## config.mk

```make
export PLATFORM = ihp-sg13g2
export DESIGN_NAME = pwm_tick_gen
export DESIGN_NICKNAME = d
export VERILOG_FILES = /design/src/rtl/pwm_tick_gen.sv
export SDC_FILE = /design/constraint.sdc
export NUM_CORES = 1
export LEC_CHECK = 0
export BUFFER_PORTS_ARGS = -buffer_cell sg13g2_buf_2
export CAP_MARGIN = 20
export CORE_MARGIN = 30
export CORE_UTILIZATION = 30
export DETAILED_ROUTE_END_ITERATION = 8
export HOLD_SLACK_MARGIN = 0.05
export PLACE_DENSITY = 0.56
export SETUP_SLACK_MARGIN = 0.4
export SLEW_MARGIN = 20
export SYNTH_ARGS = -nofsm -noshare
export SYNTH_HDL_FRONTEND = slang
export SYNTH_SLANG_ARGS = --single-unit
```

## constraint.sdc

```tcl
create_clock -name clk -period 1.6 [get_ports clk]
set_input_delay 0.08 -clock clk [delete_from_list [all_inputs] [get_ports clk]]
set_output_delay 0.08 -clock clk [all_outputs]
set_load 0.1 [all_outputs]
```

## src/rtl/pwm_tick_gen.sv

```systemverilog
// PWM generator driven by an external tick strobe; period/duty updates are
// double-buffered and only take effect at a period wrap or on start-up.
module pwm_tick_gen #(
  parameter int WIDTH = 8
) (
  input  logic             clk,
  input  logic             rst,
  input  logic             tick,
  input  logic             en,
  input  logic             load,
  input  logic [WIDTH-1:0] period_in,
  input  logic [WIDTH-1:0] duty_in,
  output logic             pwm_out,
  output logic             cycle_done,
  output logic             pending
);

  typedef enum logic {IDLE, RUN} state_t;

  state_t           state, state_nxt;
  logic [WIDTH-1:0] cnt, cnt_nxt;
  logic [WIDTH-1:0] p_act, p_act_nxt, d_act, d_act_nxt;
  logic [WIDTH-1:0] p_shd, p_shd_nxt, d_shd, d_shd_nxt;
  logic             pending_nxt, pwm_nxt, done_nxt, apply;

  always_comb begin
    state_nxt   = state;
    cnt_nxt     = cnt;
    p_act_nxt   = p_act;
    d_act_nxt   = d_act;
    p_shd_nxt   = p_shd;
    d_shd_nxt   = d_shd;
    pending_nxt = pending;
    pwm_nxt     = 1'b0;
    done_nxt    = 1'b0;
    apply       = 1'b0;

    case (state)
      IDLE: begin
        if (en) begin
          state_nxt = RUN;
          cnt_nxt   = '0;
          apply     = pending;
        end
      end
      RUN: begin
        if (!en) begin
          // Disable wins over a coincident wrap: no cycle_done on the way out.
          state_nxt = IDLE;
          cnt_nxt   = '0;
        end else begin
          pwm_nxt = (cnt < d_act);
          if (tick) begin
            if (cnt == p_act) begin
              cnt_nxt  = '0;
              done_nxt = 1'b1;
              apply    = pending;
            end else begin
              cnt_nxt = cnt + WIDTH'(1);
            end
          end
        end
      end
    endcase

    // Apply reads the old shadow; a same-cycle load re-arms pending afterwards.
    if (apply) begin
      p_act_nxt   = p_shd;
      d_act_nxt   = d_shd;
      pending_nxt = 1'b0;
    end
    if (load) begin
      p_shd_nxt   = period_in;
      d_shd_nxt   = duty_in;
      pending_nxt = 1'b1;
    end
  end

  always_ff @(posedge clk or posedge rst) begin
    if (rst) begin
      state      <= IDLE;
      cnt        <= '0;
      p_act      <= '0;
      d_act      <= '0;
      p_shd      <= '0;
      d_shd      <= '0;
      pending    <= 1'b0;
      pwm_out    <= 1'b0;
      cycle_done <= 1'b0;
    end else begin
      state      <= state_nxt;
      cnt        <= cnt_nxt;
      p_act      <= p_act_nxt;
      d_act      <= d_act_nxt;
      p_shd      <= p_shd_nxt;
      d_shd      <= d_shd_nxt;
      pending    <= pending_nxt;
      pwm_out    <= pwm_nxt;
      cycle_done <= done_nxt;
    end
  end

endmodule

```

# After elaboration in Yosys (flattened, before gate mapping)
# Index checks and enable logic that the tools add are counted.
word_totals:
  latchBits: 0
  in_bits: 21
  out_inout_bits: 3
  n_memories: 0
  ff_bits: 44
  ramBits: 0
  word_cells: 36
  mem_bits_ro: 0
classes:
  order_cmp: 1
  shift: 0
  n_addsub: 1
  n_bitwise: 1
  n_mux: 19
  reduce_logical: 2
  eq_ne: 3
  n_div: 0
  mul: 0
op_table:
  columns: ["op", "n"]
  rows:
  - ["$mux 8", 4]
  - ["$pmux 8 s2", 1]
  - ["$mux 1", 13]
  - ["$add 8x1->8 const B", 1]
  - ["$eq 8x8->1", 1]
  - ["$lt 8x8->1", 1]
  - ["$ne 3x3->1 const B", 1]
  - ["$ne 2x2->1 const B", 1]
  - ["$pmux 1 s2", 1]
  - ["$reduce_and 2->1", 1]
  - ["$reduce_bool 2->1", 1]
  - ["$not 1->1", 1]

# Logic depth before layout (Yosys ltp)
# Gate-level depths: netlist of run 1.
depth:
  ltp_word: 7
  depth_mapped: 7
  mapped_depth_nobuf: 5

# Least setup slack after synthesis of run 1
# No wires, ideal clock.
synth_path:
  path_kind: "register to register"
  from: "register pending"
  to: "register d_act[7]"
  required_ps: 1482
  setup_time_ps: 118
  path_stages_with_launch: 6
  path_buffers: 2
  setup_slack_ps: 395
  t_arrival_ps: 1087
  period_less_slack_ps: 1205
  cell_sequence: "dfrbpq_1 > and3_1 > a22oi_1 > buf_4 > buf_8 > mux2_1"
synth_via:
  elab_chain_len: 4
  word_cells_on_any_way: 5
  classes_between: "5 x mux"
synth_rtl:
  columns: ["item", "line", "source"]
  rows:
  - ["from (decl)", "15", "output logic pending"]
  - ["from (signal assigned)", "97", "pending <= pending_nxt;"]
  - ["$mux 1", "54", "if (cnt == p_act) begin"]
  - ["$mux 1", "53", "if (tick) begin"]
  - ["$mux 1", "47", "if (!en) begin"]
  - ["$pmux 1 s2 (*)", "38", "case (state)"]
  - ["to (signal assigned)", "94", "d_act <= d_act_nxt;"]
  - ["to (decl)", "22", "logic [WIDTH-1:0] p_act, p_act_nxt, d_act, d_act_nxt;"]
# Every way passes the cells marked *; elsewhere a longest branch is shown, timed or not.
# A chain may end at the register's enable or synchronous reset.

# Worst setup path after layout of run 1
layout_path:
  from: "register cnt[2]"
  to: "register cnt[1]"
layout_via:
  elab_chain_len: 5
layout_rtl:
  columns: ["item", "line", "source"]
  rows:
  - ["from (decl)", "21", "logic [WIDTH-1:0] cnt, cnt_nxt;"]
  - ["from (signal assigned)", "92", "cnt <= cnt_nxt;"]
  - ["$eq 8x8->1", "54", null]
  - ["$mux 8", "54", null]
  - ["$mux 8", "53", null]
  - ["$mux 8", "47", null]
  - ["$pmux 8 s2", "38", null]
# No other way between the ends. The select of a mux whose other input is x is not followed.

==> results of run 1 <==
[layer usage]
metal	vias up	global-route usage	wire length, um	part of all wire
Metal4	0	0.000929	54	0.0094
Metal5	-	0	0	0
Metal2	593	0.0661	3040	0.53
Metal1	779	-	-	-
Metal3	11	0.0487	2650	0.46
[state kept, by name, indices dropped and copies added (netlist names), 8 cells and up]
name,count
cnt,8
d_act,8
p_shd,8
d_shd,8
p_act,8
[final cells by class]
cell class / count / share of cell area
Timing Repair Buffer: 70 / 0.165
Clock buffer: 9 / 0.0290
Multi-Input combinational cell: 109 / 0.309
Clock inverter: 4 / 0.00484
Inverter: 8 / 0.00968
Sequential cell: 44 / 0.482
[path summary, 6_finish.rpt]
path | start | end | slack (ps) | cells after the start
setup / recovery | cnt[2] | cnt[1] | 430 | 7
hold / removal | load | pending | 120 | 2
setup reg to reg | cnt[2] | cnt[1] | 430 | 7
hold reg to reg | d_shd[1] | d_act[1] | 320 | 1
max in group asynchronous | rst | p_shd[5] | 930 | 4
min in group asynchronous | rst | d_act[1] | 200 | 2
[cell usage after synthesis (5+ instances only)]
cell type,number,area (um2)
inv_1,8,43.5
nor4_1,5,54.4
o21ai_1,14,127
mux2_1,32,581
nand2_1,8,58.1
and2_1,5,45.4
nor2b_1,5,45.4
a21o_1,6,76.2
dfrbpq_1,44,2160
xnor2_1,9,131
[what timing repair did]
item | CTS | global route
endpoints found under the setup margin | 21 | 24
hold endpoints to repair | 18 | 0
gates cloned | 0 | 0
hold buffers | 18 | 0
resized for setup | 7 | 9
setup buffers | 3 | 11
pin swaps | 3 | 5
[cell families after synthesis]
logic type                share of synthesized area
muxes                                         0.158
xor gates and xnor gates                     0.0356
and+or+nand+nor                               0.104
buffers and inverters                        0.0346
DFF                                           0.588
AOI/OAI and AO/OA                            0.0796
[metrics by stage]
step	utilization	hold WS, ps	cell area, um2	setup slack [ps]	instances
floorplan	-	112	3670	434	167
global placement	0.324	217	3910	250	199
detailed placement	0.324	213	3910	239	199
CTS	0.365	113	4390	383	233
global route	0.373	106	4500	341	244
finish	0.373	115	4500	431	244
[report_power, final]
part | switching (mW) | internal (mW) | total, mW
clock network | 0.227 | 0.214 | 0.441
logic | 0.100 | 0.171 | 0.271
registers | 0.0611 | 1.65 | 1.71
total | 0.388 | 2.03 | 2.42
==> reports/metrics.cfg, run 1 <==
[global_routing]
grt_pass1_vias = 1475
grt_usage = 0.0285
overflow = 0
grt_pass1_wl_mm = 9.12
grt_start_max_net_pins = 9
antenna_found_initial = 0

[cells_and_area]
register_area_um2 = 2170
layout.nets = 263
final.fill_count = 743
multi_input_area_um2 = 1390
final_common_cell = dfrbpq_1
final_cell_mix = 36 x dfrbpq_1, 32 x mux2_1, 27 x buf_2, 22 x buf_1, 18 x dlygate4sd3_1
area_delta_synth_final_pct = 22.7
antenna_cells = 0
drive_gt1_frac = 0.205

[critical_path]
timing.critical_path.mode_cell = o21ai_1
cp_max_fo = 8
startpoint_type = register
cp_slowest_stage_delay_ps = 220
crit_slowest_cell = dfrbpq_2
cp.arrival_ps = 1280
crit_family = compound AO/OA/AOI/OAI gates
critPathKind = reg -> reg
cp-end-kind = register
worst_ep_required_time_ps = 1710
path_buf_inv = 2
crit_chain = xnor2_1, nand4_1, o21ai_1, buf_2, buf_4, o21ai_1, a21o_1

[clocking]
path_clk_slew_ps = 40
cts_tree = done
cts_buffer_depth = 2
h-tree-depth = 3
clock-sinks = 44
cts_buffers = 9
clk_latency_ps = 220
cts_root_buf = buf_4

[routing]
post_drt_wl_per_cell_um = 23.6
drt_pass1_iterations = 4
drc = 0
routed_wl_mm = 5.75
ant_nets = 0
vias = 1383
first_iter_violations = 53
drt-vias-per-instance = 5.67

[pwr]
p_leak_nw = 500
ir_worst_vdd_mv = 2.67
total_power_mw = 2.42
power_density_nw_per_um2 = 539

[floorplanning]
die_w_um = 171
die_y_um = 171
nWellTaps = 0
core-area_um2 = 12000
ioPinCount = 24
placementRows = 29
die_area_um2 = 29100
start_util = 0.304

[timing]
period_minus_slack_ps = 1170
rsz0062_at_grt = true
finalSetupViolCount = 0
report.final.slew_viol_count = 0
final.setup.tns_ps = 0
fin_crit_sh = 0.731
drv_fanout = 0
tightest_slew_ps = 395
finalHoldViolCount = 0
clock.fmax_ghz = 0.855
clock_skew_ps = 3.91
relSlewSlack = 0.842

[placement]
gp_congestion = 0.479
port_buffers = 23
hpwlAfterDp_mm = 4.43

[worst_hold_path]
hold_path.class = in -> reg

[yosys]
syn_area_um2 = 3670
synth_warnings = 1
syn_avg_cell_area_um2 = 22.0
postSynthCellCount = 167
synth.distinct_cells = 26
yosysSeqAreaShare = 0.588
synthFlopType = dfrbpq_1
synth_nets = 188
ys_seq_elements = 44

[flow_run]
max_cap_viol_count = 0

[status]
run_status = finished, final reports clean

No activity file was read; power rests on OpenSTA's default activity.
==> inputs of run 2 (changes only) <==
--- a/config.mk
+++ b/config.mk
@@ -11,7 +11,7 @@
 export CORE_UTILIZATION = 30
 export DETAILED_ROUTE_END_ITERATION = 8
 export HOLD_SLACK_MARGIN = 0.05
-export PLACE_DENSITY = 0.56
+export PLACE_DENSITY = 0.58
 export SETUP_SLACK_MARGIN = 0.4
 export SLEW_MARGIN = 20
 export SYNTH_ARGS = -nofsm -noshare
==> constraint.sdc (replaced) <==
create_clock -name clk -period 1 [get_ports clk]
set_input_delay 0.05 -clock clk [delete_from_list [all_inputs] [get_ports clk]]
set_output_delay 0.05 -clock clk [all_outputs]
set_load 0.1 [all_outputs]
==> reports/metrics.cfg, run 2 (same netlist as run 1, synthesis figures left out) <==
[critical_path]
cp_max_fo = 4  ; was 8
reg2reg_to = p_act[3]  ; was cnt[1]
reg2reg_depth = 7  ; unchanged
cp-end-kind = register  ; unchanged
r2r_start = p_act[0]  ; was cnt[2]
startpoint_type = register  ; unchanged
cp.arrival_ps = 1220  ; was 1280 ps
critPathLaunch = p_act[0]  ; was cnt[2]
reg2reg_slack_ps = -100  ; was 430 ps
critPathKind = reg -> reg  ; unchanged
worst_ep_required_time_ps = 1120  ; was 1710 ps
setup.worst_path.end = p_act[3]  ; was cnt[1]

[routing]
drc = 0  ; unchanged
first_iter_violations = 90  ; was 53
drt_pass1_iterations = 4  ; unchanged
drt-vias-per-instance = 5.53  ; was 5.67
ant_nets = 0  ; unchanged
routed_wl_mm = 6.33  ; was 5.75 mm
vias = 1481  ; was 1383
post_drt_wl_per_cell_um = 23.6  ; about the same

[status]
violations = setup timing
run_status = complete, but fails checks  ; was finished, final reports clean

[placement]
gp_congestion = 0.484  ; was 0.479
placed_area_um2 = 4170  ; was 3910 um2
dpl_worst_slack_ps = -88.5  ; was 239 ps
dp.cells = 226  ; was 199
port_buffers = 23  ; unchanged
hpwlAfterDp_mm = 4.65  ; was 4.43 mm

[timing]
clock.fmax_ghz = 0.908  ; was 0.855 GHz
fin_crit_sh = 1.10  ; was 0.731
holdWs_ps = 96.2  ; was 115 ps
finalSetupViolCount = 26  ; was 0
report.final.slew_viol_count = 0  ; unchanged
finalHoldViolCount = 0  ; unchanged
worst_slack_ps = -102  ; was 431 ps
clock_skew_ps = 6.81  ; was 3.91 ps
final.setup.tns_ps = -2010  ; was 0 ps
rsz0062_at_grt = true  ; unchanged
relSlewSlack = 0.901  ; was 0.842
tightest_slew_ps = 247  ; was 395 ps
drv_fanout = 0  ; unchanged
period_minus_slack_ps = 1100  ; was 1170 ps

[clocking]
path_clk_slew_ps = 50  ; was 40 ps
cts_buffers = 9  ; unchanged
clk_latency_ps = 230  ; was 220 ps
cts_root_buf = buf_4  ; unchanged
clock-sinks = 44  ; unchanged
cts_tree = done  ; unchanged
cts_buffer_depth = 2  ; unchanged
h-tree-depth = 3  ; unchanged

[cells_and_area]
stdcell_count = 268  ; was 244
final_common_cell = dfrbpq_1  ; unchanged
area_delta_synth_final_pct = 32.7  ; was 22.7%
antenna_cells = 0  ; unchanged
final_cell_mix = 36 x dfrbpq_1, 35 x buf_1, 32 x mux2_1, 29 x buf_2, 19 x dlygate4sd3_1  ; was 36 x dfrbpq_1, 32 x mux2_1, 27 x buf_2, 22 x buf_1, 18 x dlygate4sd3_1
post-route-util = 0.404  ; was 0.373
layout.nets = 284  ; was 263
drive_gt1_frac = 0.231  ; was 0.205
fin_area_um2 = 4870  ; was 4500 um2

[floorplanning]
die_area_um2 = 29100  ; unchanged
die_w_um = 171  ; unchanged
start_util = 0.304  ; unchanged
nWellTaps = 0  ; unchanged
die_y_um = 171  ; unchanged
placementRows = 29  ; unchanged
ioPinCount = 24  ; unchanged
core-area_um2 = 12000  ; unchanged

[pwr]
total_power_mw = 4.05  ; was 2.42 mW
p_leak_nw = 482  ; was 500 nW
power_density_nw_per_um2 = 832  ; was 539 nW/um2
ir_worst_vdd_mv = 5.86  ; was 2.67 mV

[flow_run]
max_cap_viol_count = 0  ; unchanged

[global_routing]
antenna_found_initial = 0  ; unchanged
grt_start_max_net_pins = 9  ; unchanged
grt_pass1_wl_mm = 10.1  ; was 9.12 mm
grt_usage = 0.0313  ; was 0.0285
grt_pass1_vias = 1603  ; was 1475
overflow = 0  ; unchanged

[worst_hold_path]
hold_path.class = in -> reg  ; unchanged

-- run 2: repair_timing --
item / 4_1_cts / 5_1_grt
gates resized for setup: 15 / 6
setup endpoints to repair: 30 / 30
hold endpoints to repair: 21 / 0
cloned: 0 / 0
hold buffers: 19 / 0
pin swaps: 13 / 9
setup buffers: 3 / 4
-- run 2: how the worst min path moves through the flow --
stage	slack [ps]	cells past startpoint	from	endpoint
detailed placement	180	1	en	state
finish	100	3	en	pending
global placement	180	1	en	state
CTS	80	3	en	pending
global route	70	3	tick	pending
floorplan	80	0	en	state
-- run 2: metal layers --
| layer | GRT usage | vias to the layer above | wire, um |
|---|---|---|---|
| Metal3 | 0.0503 | 19 | 2840 |
| Metal2 | 0.0773 | 641 | 3320 |
| Metal4 | 0.000465 | 0 | 167 |
| Metal5 | 0 | - | 0 |
| Metal1 | - | 821 | - |
-- run 2: final cells by class --
cell class	count	area (um2)
fillers	729	7180
flip-flops and latches	44	2170
multi-input cells	109	1400
repair buffers	91	1070
clock buffers	12	152
inverters	8	50.8
clock inverters	4	21.8
-- run 2: power by group --
part | internal [mW] | switching (mW) | total [mW]
combinational | 0.346 | 0.186 | 0.532
sequential | 2.64 | 0.0973 | 2.74
clock | 0.376 | 0.405 | 0.782
total | 3.36 | 0.689 | 4.05
-- run 2: worst max-delay path: stages, from the launching register on --
cell and delay, ps:
dfrbpq_1 200, xnor2_1 100, nand4_1 160, nor2_1 110
a22oi_1 100, buf_4 110, buf_4 90, mux2_1 120
